<file path="src/rtl/score_arbiter.sv">
// Score datapath sequencer: one pending event slot per finger lane, round-robin
// grant of one score/combo update per cycle, and the IDLE/PLAY/DRAIN/DONE phase FSM.
module score_arbiter #(
    parameter int LANES    = 4,
    parameter int PTS_HIT  = 1,
    parameter int PTS_MISS = 1
) (
    input  logic             clk,
    input  logic             rst,
    input  logic             start,
    input  logic             stop,
    input  logic [LANES-1:0] hit_valid,
    input  logic [LANES-1:0] hit_res,
    output logic [7:0]       score,
    output logic [7:0]       combo,
    output logic [7:0]       max_combo,
    output logic             playing,
    output logic             done,
    output logic             upd_valid,
    output logic [1:0]       upd_lane,
    output logic             overflow,
    output logic [1:0]       dbgState
);

    typedef enum logic [1:0] {
        IDLE  = 2'd0,
        PLAY  = 2'd1,
        DRAIN = 2'd2,
        DONE  = 2'd3
    } phaseT;

    phaseT            state;
    phaseT            nextState;
    logic [LANES-1:0] pending;
    logic [LANES-1:0] pendingNext;
    logic [LANES-1:0] lastRes;
    logic [LANES-1:0] lastResNext;
    logic [1:0]       rrPtr;
    logic             grantValid;
    logic [1:0]       grantLane;
    logic [1:0]       probe;
    logic             captureEn;
    logic             arbEnable;
    logic             ovfSet;
    logic [8:0]       hitSum;
    logic [8:0]       missDiff;
    logic [7:0]       scoreHit;
    logic [7:0]       scoreMiss;
    logic [7:0]       comboHit;

    // Handshake: hit_valid[i] is a one-cycle strobe with no back-pressure; an event
    // is accepted at the edge it is sampled in PLAY unless lane i already holds an
    // ungranted event, in which case it is dropped and overflow latches.

    always_ff @(posedge clk) begin
        if (rst) begin
            state <= IDLE;
        end else begin
            state <= nextState;
        end
    end

    always_comb begin
        nextState = state;
        captureEn = 1'b0;
        arbEnable = 1'b0;
        case (state)
            IDLE: begin
                if (start) nextState = PLAY;
            end
            PLAY: begin
                captureEn = 1'b1;
                arbEnable = 1'b1;
                if (start)     nextState = PLAY;
                else if (stop) nextState = DRAIN;
            end
            DRAIN: begin
                arbEnable = 1'b1;
                if (start)               nextState = PLAY;
                else if (pending == '0)  nextState = DONE;
            end
            DONE: begin
                if (start) nextState = PLAY;
            end
            default: nextState = IDLE;
        endcase
    end

    // Walk from the farthest offset down so the nearest pending lane to rrPtr wins.
    always_comb begin
        grantValid = 1'b0;
        grantLane  = '0;
        probe      = '0;
        if (arbEnable) begin
            for (int k = LANES - 1; k >= 0; k--) begin
                probe = rrPtr + 2'(k);
                if (pending[probe]) begin
                    grantValid = 1'b1;
                    grantLane  = probe;
                end
            end
        end
    end

    // A lane being granted this cycle frees its slot, so a fresh event may refill it.
    always_comb begin
        pendingNext = pending;
        lastResNext = lastRes;
        ovfSet      = 1'b0;
        if (grantValid) pendingNext[grantLane] = 1'b0;
        if (captureEn) begin
            for (int i = 0; i < LANES; i++) begin
                if (hit_valid[i]) begin
                    if (pendingNext[i]) begin
                        ovfSet = 1'b1;
                    end else begin
                        pendingNext[i] = 1'b1;
                        lastResNext[i] = hit_res[i];
                    end
                end
            end
        end
    end

    assign hitSum    = {1'b0, score} + 9'(PTS_HIT);
    assign missDiff  = {1'b0, score} - 9'(PTS_MISS);
    assign scoreHit  = hitSum[8] ? 8'hFF : hitSum[7:0];
    assign scoreMiss = missDiff[8] ? 8'h00 : missDiff[7:0];
    assign comboHit  = (combo == 8'hFF) ? 8'hFF : combo + 8'd1;

    always_ff @(posedge clk) begin
        if (rst || start) begin
            pending   <= '0;
            lastRes   <= '0;
            rrPtr     <= '0;
            score     <= '0;
            combo     <= '0;
            max_combo <= '0;
            overflow  <= 1'b0;
            upd_valid <= 1'b0;
            upd_lane  <= '0;
        end else begin
            pending   <= pendingNext;
            lastRes   <= lastResNext;
            upd_valid <= grantValid;
            if (ovfSet) overflow <= 1'b1;
            if (grantValid) begin
                rrPtr    <= grantLane + 2'd1;
                upd_lane <= grantLane;
                if (lastRes[grantLane]) begin
                    score <= scoreHit;
                    combo <= comboHit;
                    if (comboHit > max_combo) max_combo <= comboHit;
                end else begin
                    score <= scoreMiss;
                    combo <= '0;
                end
            end
        end
    end

    assign playing  = (state == PLAY);
    assign done     = (state == DONE);
    assign dbgState = state;

endmodule
</file>
<file path="config.mk">
export PLATFORM = asap7
export DESIGN_NAME = score_arbiter
export DESIGN_NICKNAME = d
export VERILOG_FILES = /design/src/rtl/score_arbiter.sv
export SDC_FILE = /design/constraint.sdc
export NUM_CORES = 1
export LEC_CHECK = 0
export BUFFER_PORTS_ARGS = -buffer_cell BUFx2_ASAP7_75t_R
export CELL_PAD_IN_SITES_DETAIL_PLACEMENT = 1
export CELL_PAD_IN_SITES_GLOBAL_PLACEMENT = 1
export CORE_MARGIN = 1
export CORE_UTILIZATION = 41
export CORNER = WC
export CTS_CLUSTER_DIAMETER = 30
export CTS_CLUSTER_SIZE = 10
export DETAILED_ROUTE_END_ITERATION = 10
export GPL_TIMING_DRIVEN = 0
export PLACE_DENSITY_LB_ADDON = 0.1
export SYNTH_ARGS = -nofsm -noshare
export SYNTH_HDL_FRONTEND = slang
export SYNTH_SLANG_ARGS = --single-unit
</file>
<file path="constraint.sdc">
# times in ps, capacitances in fF
create_clock -name clk -period 550 [get_ports clk]
set_clock_uncertainty 15 [all_clocks]
set_input_delay 27.5 -clock clk [delete_from_list [all_inputs] [get_ports clk]]
set_output_delay 27.5 -clock clk [all_outputs]
set_load 1 [all_outputs]
</file>
==> metrics.md, run 1 <==
| Metric | Value |
|---|---|
| Sum of negative setup slack | -403.6 ps |
| Detailed-route wire length | 1.060 mm |
| Die width | 12.12 um |
| Leakage power total | 879.5 nW |
| Clock Pin Slew Worst Setup and Hold Paths | 67 ps |
| Count of antenna-violating nets left after detailed routing | 0 |
| Count of different cell masters after synthesis | 37 |
| Number of I/O port buffers | 43 |
| Number of buffers inserted during clock tree synthesis | 5 |
| Most frequent standard cell in the layout excluding fill and tap cells | BUFx2_ASAP7_75t_R |
| Number of top-level design ports | between 40 and 50 |
| Starting density of the core | 41.83% |
| Number of max-slew violations in the final report | 0 |
| Maximum operating frequency | 1.666 GHz |
| Clock tree root buffer cell | BUFx2_ASAP7_75t_R |
| Pin count of the biggest net entering global routing | 14 |
| Placeable core region | 100.3 um2 |
| Number of sinks on the clock net | 40 |
| Diodes inserted | 0 |
| Via count of the first global-routing pass | 3446 |
| Maximum capacitance violations | 0 |
| Overall fraction of global-route tracks in use | 8.534% |
| Startpoint of the worst-slack reg-to-reg timing path | combo[2]$_SDFFE_PP0P_ |
| Syn Std Cell Area | 41.98 um2 |
| VDD IR max | 0.001331 V |
| Beginning of the critical path | combo[2]$_SDFFE_PP0P_ |
| Critical Path End Type | register |
| Highest net fanout along the worst path | 6 |
| Prevailing post-synth register cell | DFFHQNx1_ASAP7_75t_R |
| Clock tree from TritonCTS | done |
| R2r setup slk | -50 ps |
| Net count of the finished layout | 471 |
| Avg WL per Cell | about 2.0 um |
| Total iterations of the first detailed-routing run | 4 |
| Run status | finished with violations |
| Die footprint | approximately 150 um2 |
| Routability cong. | 0.5411 |
| Proportion of synthesized flip-flops having asynchronous set or reset | 0% |
| Hold Crit Class | in -> reg |
| Normalized max-slew margin | 70.40% |
| Worst hold slack across all endpoints | 6.899 ps |
| Share of cells above drive strength 1 | 52.61% |
| Mean area per synthesized cell | 0.1156 um2 |
| Count of final hold-check violations | 0 |
| Commonest cells after routing, fill and taps aside | BUFx2_ASAP7_75t_R, INVx1_ASAP7_75t_R, DFFHQNx1_ASAP7_75t_R, AO21x1_ASAP7_75t_R, OA21x2_ASAP7_75t_R |
| Worst setup path endpoint | max_combo[3]$_SDFFE_PP0P_ |
| Vias/cell | 6.627 |
| Layout overhead on the synthesized area | 26.81% |
| Total non-filler cell area in the finished layout | 53.23 um2 |
| Clock insertion delay at the later pin of the skew report | 87 ps |
| Type of origin of the critical path | register |
| RSZ-0062 raised after global routing | true |
| Clock H-tree levels | 2 |
| First-pass GRT wire length | 1.635 mm |
| Dpl hpwl | 714.2 um |
| Total global routing overflow | 0 |
| Placed inst area | around 47 um2 |
| DRC violations left | 0 |
| Post-synthesis instance total | approximately 360 |
| Number of buffers on the longest clock path | 2 |
| Register bit count reported by yosys | 40 |
| Tightest Pin Transition | 94.73 ps |
| Data required time at the worst endpoint | 600 ps |
| Fraction of the cycle the final worst path needs | 109.1% |
| Cell count of the worst reg-to-reg path | 11 |
| Number of warnings issued by yosys | 1 |
| Final WS setup | -50.28 ps |
| Reg-to-reg endpoint | max_combo[3]$_SDFFE_PP0P_ |
| Shortest clock period the worst path allows after layout | 600.3 ps |
| Category of the most critical setup path | reg -> reg |
| Final setup fails | 15 |
| Violations in the final reports | negative setup slack |
| Arrival time at the worst endpoint | 650 ps |
| Portion of the post-synthesis area used by sequential elements | 27.79% |
| Total power density per cell area | 2966 nW/um2 |
| DRC marker count from the first detailed-route iteration | 73 |
| Number of nets in the synthesized netlist | 375 |
| Placement row count | 37 |
| Die height | between 10 and 15 um |
| Via Count | 3539 |
## Yosys cell counts, types with 2 or more instances
cell type,n,area share (%)
DFFHQNx1_ASAP7_75t_R,40,28
INVx1_ASAP7_75t_R,40,4.2
AO21x1_ASAP7_75t_R,39,8.1
OA21x2_ASAP7_75t_R,30,7.3
AND2x2_ASAP7_75t_R,25,5.2
BUFx2_ASAP7_75t_R,25,4.3
OA211x2_ASAP7_75t_R,20,5.6
NOR2x1_ASAP7_75t_R,19,4.0
OR3x1_ASAP7_75t_R,17,3.5
AND3x1_ASAP7_75t_R,15,3.1
NAND2x1_ASAP7_75t_R,14,2.9
OAI21x1_ASAP7_75t_R,10,2.8
OR2x2_ASAP7_75t_R,7,1.5
OR4x1_ASAP7_75t_R,7,1.7
XNOR2x2_ASAP7_75t_R,6,2.3
AND4x2_ASAP7_75t_R,5,1.4
AOI211x1_ASAP7_75t_R,5,2.1
BUFx3_ASAP7_75t_R,5,1.0
AOI21x1_ASAP7_75t_R,4,1.1
BUFx6f_ASAP7_75t_R,4,1.4
AND4x1_ASAP7_75t_R,3,0.73
OA22x2_ASAP7_75t_R,3,1.0
XOR2x2_ASAP7_75t_R,3,1.1
AOI22x1_ASAP7_75t_R,2,0.69
BUFx4f_ASAP7_75t_R,2,0.56
NOR3x1_ASAP7_75t_R,2,0.76
## worst min path at each step
| stage | start | end | cells past startpoint | slack, ps |
|---|---|---|---|---|
| 5_1_grt | start | dbgState[0]$_SDFFE_PP0P_ | 4 | 0.9 |
| 3_3_place_gp | rst | dbgState[0]$_SDFFE_PP0P_ | 3 | 54 |
| 3_5_place_dp | rst | dbgState[0]$_SDFFE_PP0P_ | 3 | 54 |
| 6_report | hit_valid[2] | pending[2]$_SDFF_PP0_ | 4 | 7 |
| 4_1_cts | hit_valid[3] | pending[3]$_SDFF_PP0_ | 4 | 1 |
| 2_1_floorplan | rst | dbgState[0]$_SDFFE_PP0P_ | 2 | 24 |
## layer usage
layer  wire length [um]  GRT usage (%)
M2                  441          18.53
M3                  550          18.61
M4                   48          1.999
M5                   19          1.928
M6                    0              0
M7                    0              0
## flip-flops by register name (all words and copies together) (netlist names)
signal     count
combo          8
max_combo      8
score          8
lastRes        4
pending        4
dbgState       2
rrPtr          2
upd_lane       2
overflow       1
upd_valid      1
## repair_timing
action	in CTS	in global routing
setup buffers	28	9
setup endpoints to repair	24	25
hold endpoints to repair	12	1
hold buffers	18	1
gates cloned	0	1
resized for setup	30	9
pin swaps	21	22
## kinds of logic (layout without fill, tap and decap cells)
family,after synthesis,count (layout),synth area share (%)
buffers and inverters,76,173,11.50
AO/OA/AOI/OAI,118,118,30.53
flip-flops,40,40,27.79
XOR/XNOR,9,9,3.439
AND/OR/NAND/NOR,120,120,26.75
## where the power goes
group	switching, mW	leakage (nW)	internal (mW)
sequential	0.000724	101	0.0687
combinational	0.0116	752	0.0124
clock	0.0253	26.4	0.0384
total	0.0376	879	0.119
## area by class of cell
cell class | count | area (um2)
flip-flops and latches | 40 | 11.66
plain buffers | 26 | 2.537
multi-input cells | 247 | 25.68
inverters | 40 | 1.750
repair buffers | 99 | 8.092
fillers | 763 | 47.11
clock buffers | 8 | 1.356
well taps | 74 | 2.158
## worst max-delay path, stage by stage, from the launching register on
cell and delay [ps]:
DFFHQNx1_ASAP7_75t_R 105, OR4x1_ASAP7_75t_R 78, BUFx6f_ASAP7_75t_R 39, OR4x1_ASAP7_75t_R 58, AND3x1_ASAP7_75t_R 29, OA22x2_ASAP7_75t_R 41
AND3x2_ASAP7_75t_R 31, AOI211x1_ASAP7_75t_R 30, BUFx3_ASAP7_75t_R 43, BUFx3_ASAP7_75t_R 29, AND4x2_ASAP7_75t_R 51, AO21x1_ASAP7_75t_R 27
## through the flow
| stage | util (%) | worst slack [ps] | power [mW] | instances |
|---|---|---|---|---|
| 6_report | 53.05 | -50.28 | 0.1579 | 534 |
| 5_1_grt | 53.05 | -61.40 | 0.1616 | 534 |
| 4_1_cts | 52.53 | -50.73 | 0.1577 | 530 |
| 3_5_place_dp | 47.15 | -138.2 | 0.09270 | 480 |
| 3_3_place_gp | 47.15 | -139.0 | 0.09253 | 480 |
| 2_1_floorplan | - | -72.56 | 0.08824 | 363 |
Power figures use the tool's default switching activity.
==> run 2, diff against run 1 <==
--- a/config.mk
+++ b/config.mk
@@ -8,6 +8,7 @@
 export BUFFER_PORTS_ARGS = -buffer_cell BUFx2_ASAP7_75t_R
 export CELL_PAD_IN_SITES_DETAIL_PLACEMENT = 1
 export CELL_PAD_IN_SITES_GLOBAL_PLACEMENT = 1
+export CORE_ASPECT_RATIO = 1.75
 export CORE_MARGIN = 1
 export CORE_UTILIZATION = 41
 export CORNER = WC
==> run 2 against run 1 <==
Effect of this change: the flow still finishes with violations (negative setup slack); non-clock buffer count is 2 lower; largest power group unchanged; total power is 14% lower; combinational power hardly changed; worst hold slack worse by 2.8 ps.
==> metrics.md, run 2 (same netlist as run 1, synthesis figures left out) <==
| Metric | Value |
|---|---|
| Clock H-tree levels | 2 (unchanged) |
| R2r setup slk | -44 ps (was -50 ps) |
| Detailed-route wire length | 1.094 mm (was 1.060 mm) |
| Share of cells above drive strength 1 | 52.62% (was 52.61%) |
| Clock insertion delay at the later pin of the skew report | 83 ps (was 87 ps) |
| Number of sinks on the clock net | 40 (unchanged) |
| Data required time at the worst endpoint | 606 ps (was 600 ps) |
| Total iterations of the first detailed-routing run | 2 (was 4) |
| Leakage power total | 859.3 nW (was 879.5 nW) |
| DRC violations left | 0 (unchanged) |
| Total global routing overflow | 0 (unchanged) |
| Net count of the finished layout | 469 (was 471) |
| Post-Layout Cell Count | 556 (was 534) |
| Commonest cells after routing, fill and taps aside | BUFx2_ASAP7_75t_R, INVx1_ASAP7_75t_R, DFFHQNx1_ASAP7_75t_R, AO21x1_ASAP7_75t_R, OA21x2_ASAP7_75t_R (unchanged) |
| Most frequent standard cell in the layout excluding fill and tap cells | BUFx2_ASAP7_75t_R (unchanged) |
| Final setup fails | 22 (was 15) |
| Number of I/O port buffers | 43 (unchanged) |
| Avg WL per Cell | 1.968 um (was 1.985 um) |
| RSZ-0062 raised after global routing | true (unchanged) |
| Arrival time at the worst endpoint | 650 ps (about the same) |
| Highest net fanout along the worst path | 9 (was 6) |
| Largest registers in the final layout | combo (8), max_combo (8), score (8) (unchanged) |
| Worst hold slack across all endpoints | 4.110 ps (was 6.899 ps) |
| Count of final hold-check violations | 0 (unchanged) |
| Tightest Pin Transition | 110.1 ps (was 94.73 ps) |
| Category of the most critical setup path | reg -> reg (unchanged) |
| Fraction of the cycle the final worst path needs | 108.1% (was 109.1%) |
| Final Power | 0.1358 mW (was 0.1579 mW) |
| Vias/cell | 6.270 (was 6.627) |
| Pin count of the biggest net entering global routing | 12 (was 14) |
| Final Util | 52.79% (was 53.05%) |
| Maximum capacitance violations | 0 (unchanged) |
| Count of antenna-violating nets left after detailed routing | 0 (unchanged) |
| Total non-filler cell area in the finished layout | 53.17 um2 (was 53.23 um2) |
| Type of origin of the critical path | register (unchanged) |
| Placeable core region | 100.7 um2 (was 100.3 um2) |
| Critical Path End Type | register (unchanged) |
| Number of buffers on the longest clock path | 2 (unchanged) |
| Dpl hpwl | 797.7 um (was 714.2 um) |
| Cell count of the worst reg-to-reg path | 11 (unchanged) |
| Worst hold path cell count | 3 (was 4) |
| Placement row count | 49 (was 37) |
| Clock Pin Slew Worst Setup and Hold Paths | 37 ps (was 67 ps) |
| Via count of the first global-routing pass | 3594 (was 3446) |
| DRC marker count from the first detailed-route iteration | 43 (was 73) |
| Maximum operating frequency | 1.682 GHz (was 1.666 GHz) |
| # placed instances | 504 (was 480) |
| Placed inst area | 48.01 um2 (was 47.31 um2) |
| Clock tree root buffer cell | BUFx4_ASAP7_75t_R (was BUFx2_ASAP7_75t_R) |
| Number of max-slew violations in the final report | 0 (unchanged) |
| Final WS setup | -44.38 ps (was -50.28 ps) |
| Shortest clock period the worst path allows after layout | 594.4 ps (was 600.3 ps) |
| Via Count | 3486 (was 3539) |
| Worst slack, placed | -149.5 ps (was -138.2 ps) |
| Hold Crit Class | in -> reg (unchanged) |
| Overall fraction of global-route tracks in use | 9.469% (was 8.534%) |
| Diodes inserted | 0 (unchanged) |
| Normalized max-slew margin | 65.58% (was 70.40%) |
| Die height | 15.38 um (was 12.12 um) |
| Fill cells | 802 (was 763) |
| Die width | 9.648 um (was 12.12 um) |
| Violations in the final reports | negative setup slack (unchanged) |
| VDD IR max | 0.0009531 V (was 0.001331 V) |
| Number of buffers inserted during clock tree synthesis | 5 (unchanged) |
| Total power density per cell area | 2554 nW/um2 (was 2966 nW/um2) |
| Die footprint | 148.4 um2 (was 146.8 um2) |
| Run status | finished with violations (unchanged) |
| Starting density of the core | 41.67% (was 41.83%) |
| Sum of negative setup slack | -545.0 ps (was -403.6 ps) |
| Clock tree from TritonCTS | done (unchanged) |
| Layout overhead on the synthesized area | 26.68% (was 26.81%) |
| Routability cong. | 0.5491 (was 0.5411) |
| Number of top-level design ports | 44 (unchanged) |
| First-pass GRT wire length | 1.728 mm (was 1.635 mm) |
## run 2: cell types whose count changed in the layout (fill, tap and decap cells not counted), moves of 2 or more
cell and delta:
BUFx2_ASAP7_75t_R -9, BUFx12f_ASAP7_75t_R -3, BUFx4_ASAP7_75t_R +5, BUFx24_ASAP7_75t_R -2, BUFx6f_ASAP7_75t_R +6
## run 2: final cells by class
class / count / area, um2 / share of cell area, %
flip-flops and latches: 40 / 11.66 / 21.94
well taps: 98 / 2.858 / 5.374
repair buffers: 96 / 7.859 / 14.78
inverters: 40 / 1.750 / 3.290
clock buffers: 8 / 0.7727 / 1.453
plain buffers: 27 / 2.537 / 4.771
multi-input cells: 247 / 25.73 / 48.40
## run 2: timing repair
action | in CTS | in global routing
hold buffers | 9 | 2
cloned | 1 | 1
setup buffers | 33 | 9
hold endpoints to repair | 6 | 2
gates resized for setup | 20 | 12
pin swaps | 25 | 26
endpoints found under the setup margin | 24 | 26
## run 2: worst max-delay path, stage by stage, from the launching register on
cell,delay (ps)
DFFHQNx1_ASAP7_75t_R,94
OR4x1_ASAP7_75t_R,78
BUFx2_ASAP7_75t_R,46
OR4x1_ASAP7_75t_R,60
AND3x1_ASAP7_75t_R,28
OA22x2_ASAP7_75t_R,40
AND3x1_ASAP7_75t_R,31
AO221x1_ASAP7_75t_R,52
BUFx6f_ASAP7_75t_R,36
NAND2x2_ASAP7_75t_R,28
OA211x2_ASAP7_75t_R,47
BUFx6f_ASAP7_75t_R,24
## run 2: worst paths after layout
check / start / endpoint
worst min-delay path: hit_res[3] / lastRes[3]$_SDFFE_PP0P_
worst min register to register: overflow$_SDFFE_PP0P_ / overflow$_SDFFE_PP0P_
worst max register to register: combo[3]$_SDFFE_PP0P_ / max_combo[4]$_SDFFE_PP0P_
worst max-delay path: combo[3]$_SDFFE_PP0P_ / max_combo[4]$_SDFFE_PP0P_
## run 2: layer usage
metal  routed length [um]  GRT usage [%]  share of wire [%]
M7                      0              0                  0
M6                      0              0                  0
M5                     30          2.590                2.7
M4                     45          1.930                4.1
M3                    659          24.10                 60
M2                    358          16.13                 33
## run 2: report_power, final
group | internal [mW] | switching [mW] | total [mW]
Clock | 0.0182 | 0.0233 | 0.0416
Combinational | 0.0122 | 0.0118 | 0.0247
Sequential | 0.0687 | 0.000724 | 0.0696
==> run 3, diff against run 2 <==
==> constraint.sdc (replaced) <==
# times in ps, capacitances in fF
create_clock -name clk -period 520 [get_ports clk]
set_clock_uncertainty 15 [all_clocks]
set_input_delay 26 -clock clk [delete_from_list [all_inputs] [get_ports clk]]
set_output_delay 26 -clock clk [all_outputs]
set_load 1 [all_outputs]
==> run 3 against run 2 <==
Effect of this change: the run still ends with negative setup slack unresolved; cell count is the same; global-route usage shrank 0.20 points; clock power grew 75%; largest power group unchanged.
==> metrics.md, run 3 (same netlist as run 1, synthesis figures left out) <==
| Metric | Value |
|---|---|
| Run status | finished with violations (unchanged) |
| Violations in the final reports | negative setup slack (unchanged) |
| Critical Path End Type | register (unchanged) |
| DRC violations left | 0 (unchanged) |
| Number of buffers on the longest clock path | 2 (unchanged) |
| Dpl hpwl | 785.9 um (was 797.7 um) |
| Delay contributed by the slowest stage of the critical path | 103 ps (was 94 ps) |
| Reg-to-reg endpoint | max_combo[0]$_SDFFE_PP0P_ (was max_combo[4]$_SDFFE_PP0P_) |
| Total iterations of the first detailed-routing run | 3 (was 2) |
| Most frequent standard cell in the layout excluding fill and tap cells | BUFx2_ASAP7_75t_R (unchanged) |
| # placed instances | 504 (unchanged) |
| Maximum capacitance violations | 0 (unchanged) |
| Starting density of the core | 41.67% (unchanged) |
| Total non-filler cell area in the finished layout | 54.28 um2 (was 53.17 um2) |
| Shortest clock period the worst path allows after layout | 599.9 ps (was 594.4 ps) |
| Routed M2 length | 357 um (was 358 um) |
| Amount of wire on M3 after detailed routing | 668 um (was 659 um) |
| Via Count | 3519 (was 3486) |
| Fill cells | 773 (was 802) |
| Normalized max-slew margin | 67.22% (was 65.58%) |
| Clock H-tree levels | 2 (unchanged) |
| Highest net fanout along the worst path | 8 (was 9) |
| Startpoint of the worst-slack reg-to-reg timing path | combo[2]$_SDFFE_PP0P_ (was combo[3]$_SDFFE_PP0P_) |
| Number of buffers inserted during clock tree synthesis | 5 (unchanged) |
| Fraction of the cycle the final worst path needs | 115.4% (was 108.1%) |
| Endpoint of the worst hold path | dbgState[1]$_SDFFE_PP0P_ (was lastRes[3]$_SDFFE_PP0P_) |
| Type of origin of the critical path | register (unchanged) |
| Number of sinks on the clock net | 40 (unchanged) |
| Number of top-level design ports | 44 (unchanged) |
| Worst-path cell chain | OR4x1 > BUFx6f > OR3x1 > OA211x2 > OAI21x1 > AND3x2 > AOI211x1 > BUFx3 > NAND2x2 > OA211x2 (was OR4x1 > BUFx2 > OR4x1 > AND3x1 > OA22x2 > AND3x1 > AO221x1 > BUFx6f > NAND2x2 > OA211x2 > BUFx6f) |
| Share of cells above drive strength 1 | 53.06% (was 52.62%) |
| Number of I/O port buffers | 43 (unchanged) |
| Overall fraction of global-route tracks in use | 9.264% (was 9.469%) |
| Commonest cells after routing, fill and taps aside | BUFx2_ASAP7_75t_R, INVx1_ASAP7_75t_R, DFFHQNx1_ASAP7_75t_R, AO21x1_ASAP7_75t_R, OA21x2_ASAP7_75t_R (unchanged) |
| First-pass GRT wire length | 1.672 mm (was 1.728 mm) |
| Total global routing overflow | 0 (unchanged) |
| Maximum operating frequency | 1.667 GHz (was 1.682 GHz) |
| Final WS setup | -79.93 ps (was -44.38 ps) |
| Avg WL per Cell | 1.977 um (was 1.968 um) |
| VDD IR max | 0.001498 V (was 0.0009531 V) |
| Vias/cell | 6.329 (was 6.270) |
| Routability cong. | 0.5591 (was 0.5491) |
| Clock insertion delay at the later pin of the skew report | 84 ps (was 83 ps) |
| Clock tree root buffer cell | BUFx4_ASAP7_75t_R (unchanged) |
| Cell class contributing the biggest share of worst-path delay | simple AND/OR/NAND/NOR gates (unchanged) |
| Total power density per cell area | 3207 nW/um2 (was 2554 nW/um2) |
| Data required time at the worst endpoint | 569 ps (was 606 ps) |
| M4 Wirelength | 46 um (was 45 um) |
| Via count of the first global-routing pass | 3505 (was 3594) |
| Cell repeated most along the worst path | OA211x2_ASAP7_75t_R |
| Die height | 15.38 um (unchanged) |
| Placeable core region | 100.7 um2 (unchanged) |
| Category of the most critical setup path | reg -> reg (unchanged) |
| Worst slack, placed | -184.4 ps (was -149.5 ps) |
| Diodes inserted | 0 (unchanged) |
| Pin count of the biggest net entering global routing | 14 (was 12) |
| Detailed-route wire length | 1.099 mm (was 1.094 mm) |
| Clock Pin Slew Worst Setup and Hold Paths | 40 ps (was 37 ps) |
| Critical-path top delay cell | DFFHQNx1_ASAP7_75t_R (unchanged) |
| Final Power | 0.1741 mW (was 0.1358 mW) |
| R2r setup slk | -80 ps (was -44 ps) |
| RSZ-0062 raised after global routing | true (unchanged) |
| Arrival time at the worst endpoint | 649 ps (was 650 ps) |
| CP bufs+invs | 2 (was 3) |
| Hold Crit Class | in -> reg (unchanged) |
| Placement row count | 49 (unchanged) |
| Post-Layout Cell Count | 556 (unchanged) |
| Count of antenna-violating nets left after detailed routing | 0 (unchanged) |
| Die footprint | 148.4 um2 (unchanged) |
| Worst hold slack across all endpoints | 9.587 ps (was 4.110 ps) |
| DRC marker count from the first detailed-route iteration | 44 (was 43) |
| Net count of the finished layout | 469 (unchanged) |
| Clock tree from TritonCTS | done (unchanged) |
| Tightest Pin Transition | 104.9 ps (was 110.1 ps) |
| Layout overhead on the synthesized area | 29.32% (was 26.68%) |
| Final setup fails | 22 (unchanged) |
| Leakage power total | 885.4 nW (was 859.3 nW) |
| Number of max-slew violations in the final report | 0 (unchanged) |
| Largest registers in the final layout | combo (8), max_combo (8), score (8) (unchanged) |
| Worst hold path cell count | 4 (was 3) |
| Placed inst area | 48.04 um2 (was 48.01 um2) |
| Cell count of the worst reg-to-reg path | 10 (was 11) |
| Source of the worst hold timing path | stop (was hit_res[3]) |
| Die width | 9.648 um (unchanged) |
| Count of final hold-check violations | 0 (unchanged) |
run 3: changes by cell type in the layout (fill, tap and decap cells not counted):
cell	previous run	this run
AND3x1_ASAP7_75t_R	15	14
AND3x2_ASAP7_75t_R	0	1
AND4x1_ASAP7_75t_R	3	2
AND4x2_ASAP7_75t_R	5	6
BUFx12f_ASAP7_75t_R	0	1
BUFx24_ASAP7_75t_R	0	2
BUFx3_ASAP7_75t_R	15	9
BUFx4f_ASAP7_75t_R	2	1
BUFx6f_ASAP7_75t_R	16	20
run 3: worst max path at each step:
stage	start	endpoint	depth (start not counted)
6_report	combo[2]$_SDFFE_PP0P_	max_combo[0]$_SDFFE_PP0P_	10
5_1_grt	combo[2]$_SDFFE_PP0P_	max_combo[4]$_SDFFE_PP0P_	10
4_1_cts	combo[0]$_SDFFE_PP0P_	max_combo[6]$_SDFFE_PP0P_	11
3_5_place_dp	pending[0]$_SDFF_PP0_	max_combo[4]$_SDFFE_PP0P_	10
3_3_place_gp	pending[0]$_SDFF_PP0_	max_combo[4]$_SDFFE_PP0P_	10
2_1_floorplan	combo[1]$_SDFFE_PP0P_	max_combo[4]$_SDFFE_PP0P_	11
run 3: metrics by stage:
stage / setup TNS [ps] / util, %
after floorplan: -1084 / -
after global placement: -2800 / 47.69
after detailed placement: -2828 / 47.69
after CTS: -922.2 / 52.89
after global routing: -1123 / 53.89
final: -805.5 / 53.89
run 3: where the power goes:
part	switching, mW	internal (mW)
logic	0.0129	0.0142
registers	0.000773	0.0726
clock network	0.0263	0.0465
total	0.0399	0.133
run 3: final cells by class:
type | instances | area, um2 | share of cell area [%]
Tap cell | 98 | 2.858 | 5.265
Multi-Input combinational cell | 247 | 25.76 | 47.46
Sequential cell | 40 | 11.66 | 21.49
Clock buffer | 8 | 1.502 | 2.767
Buffer | 23 | 2.129 | 3.922
Timing Repair Buffer | 100 | 8.617 | 15.87
Inverter | 40 | 1.750 | 3.223
run 3: worst reg2reg max path: cells and delay by family (launching register included):
kind / cells / stage delay [ps]
compound gates: 4 / 173
flops: 1 / 103
buf+inv: 2 / 83
simple gates: 4 / 208
run 3: what timing repair did:
| item | CTS | global route |
|---|---|---|
| resized for setup | 41 | 11 |
| setup endpoints to repair | 29 | 28 |
| gates cloned | 1 | 0 |
| hold endpoints to repair | 10 | 0 |
| setup buffers | 30 | 13 |
| pin swaps | 39 | 37 |
| hold buffers | 16 | 0 |
run 3: layer usage:
metal  part of all wire [%]  GRT usage, %  up-vias
M3                       61         23.66      115
M7                        0             0        -
M2                       32         15.65     1952
M5                      2.4         2.419        0
M1                        -             -     1425
M4                      4.2         2.044       27
M6                        0             0        0
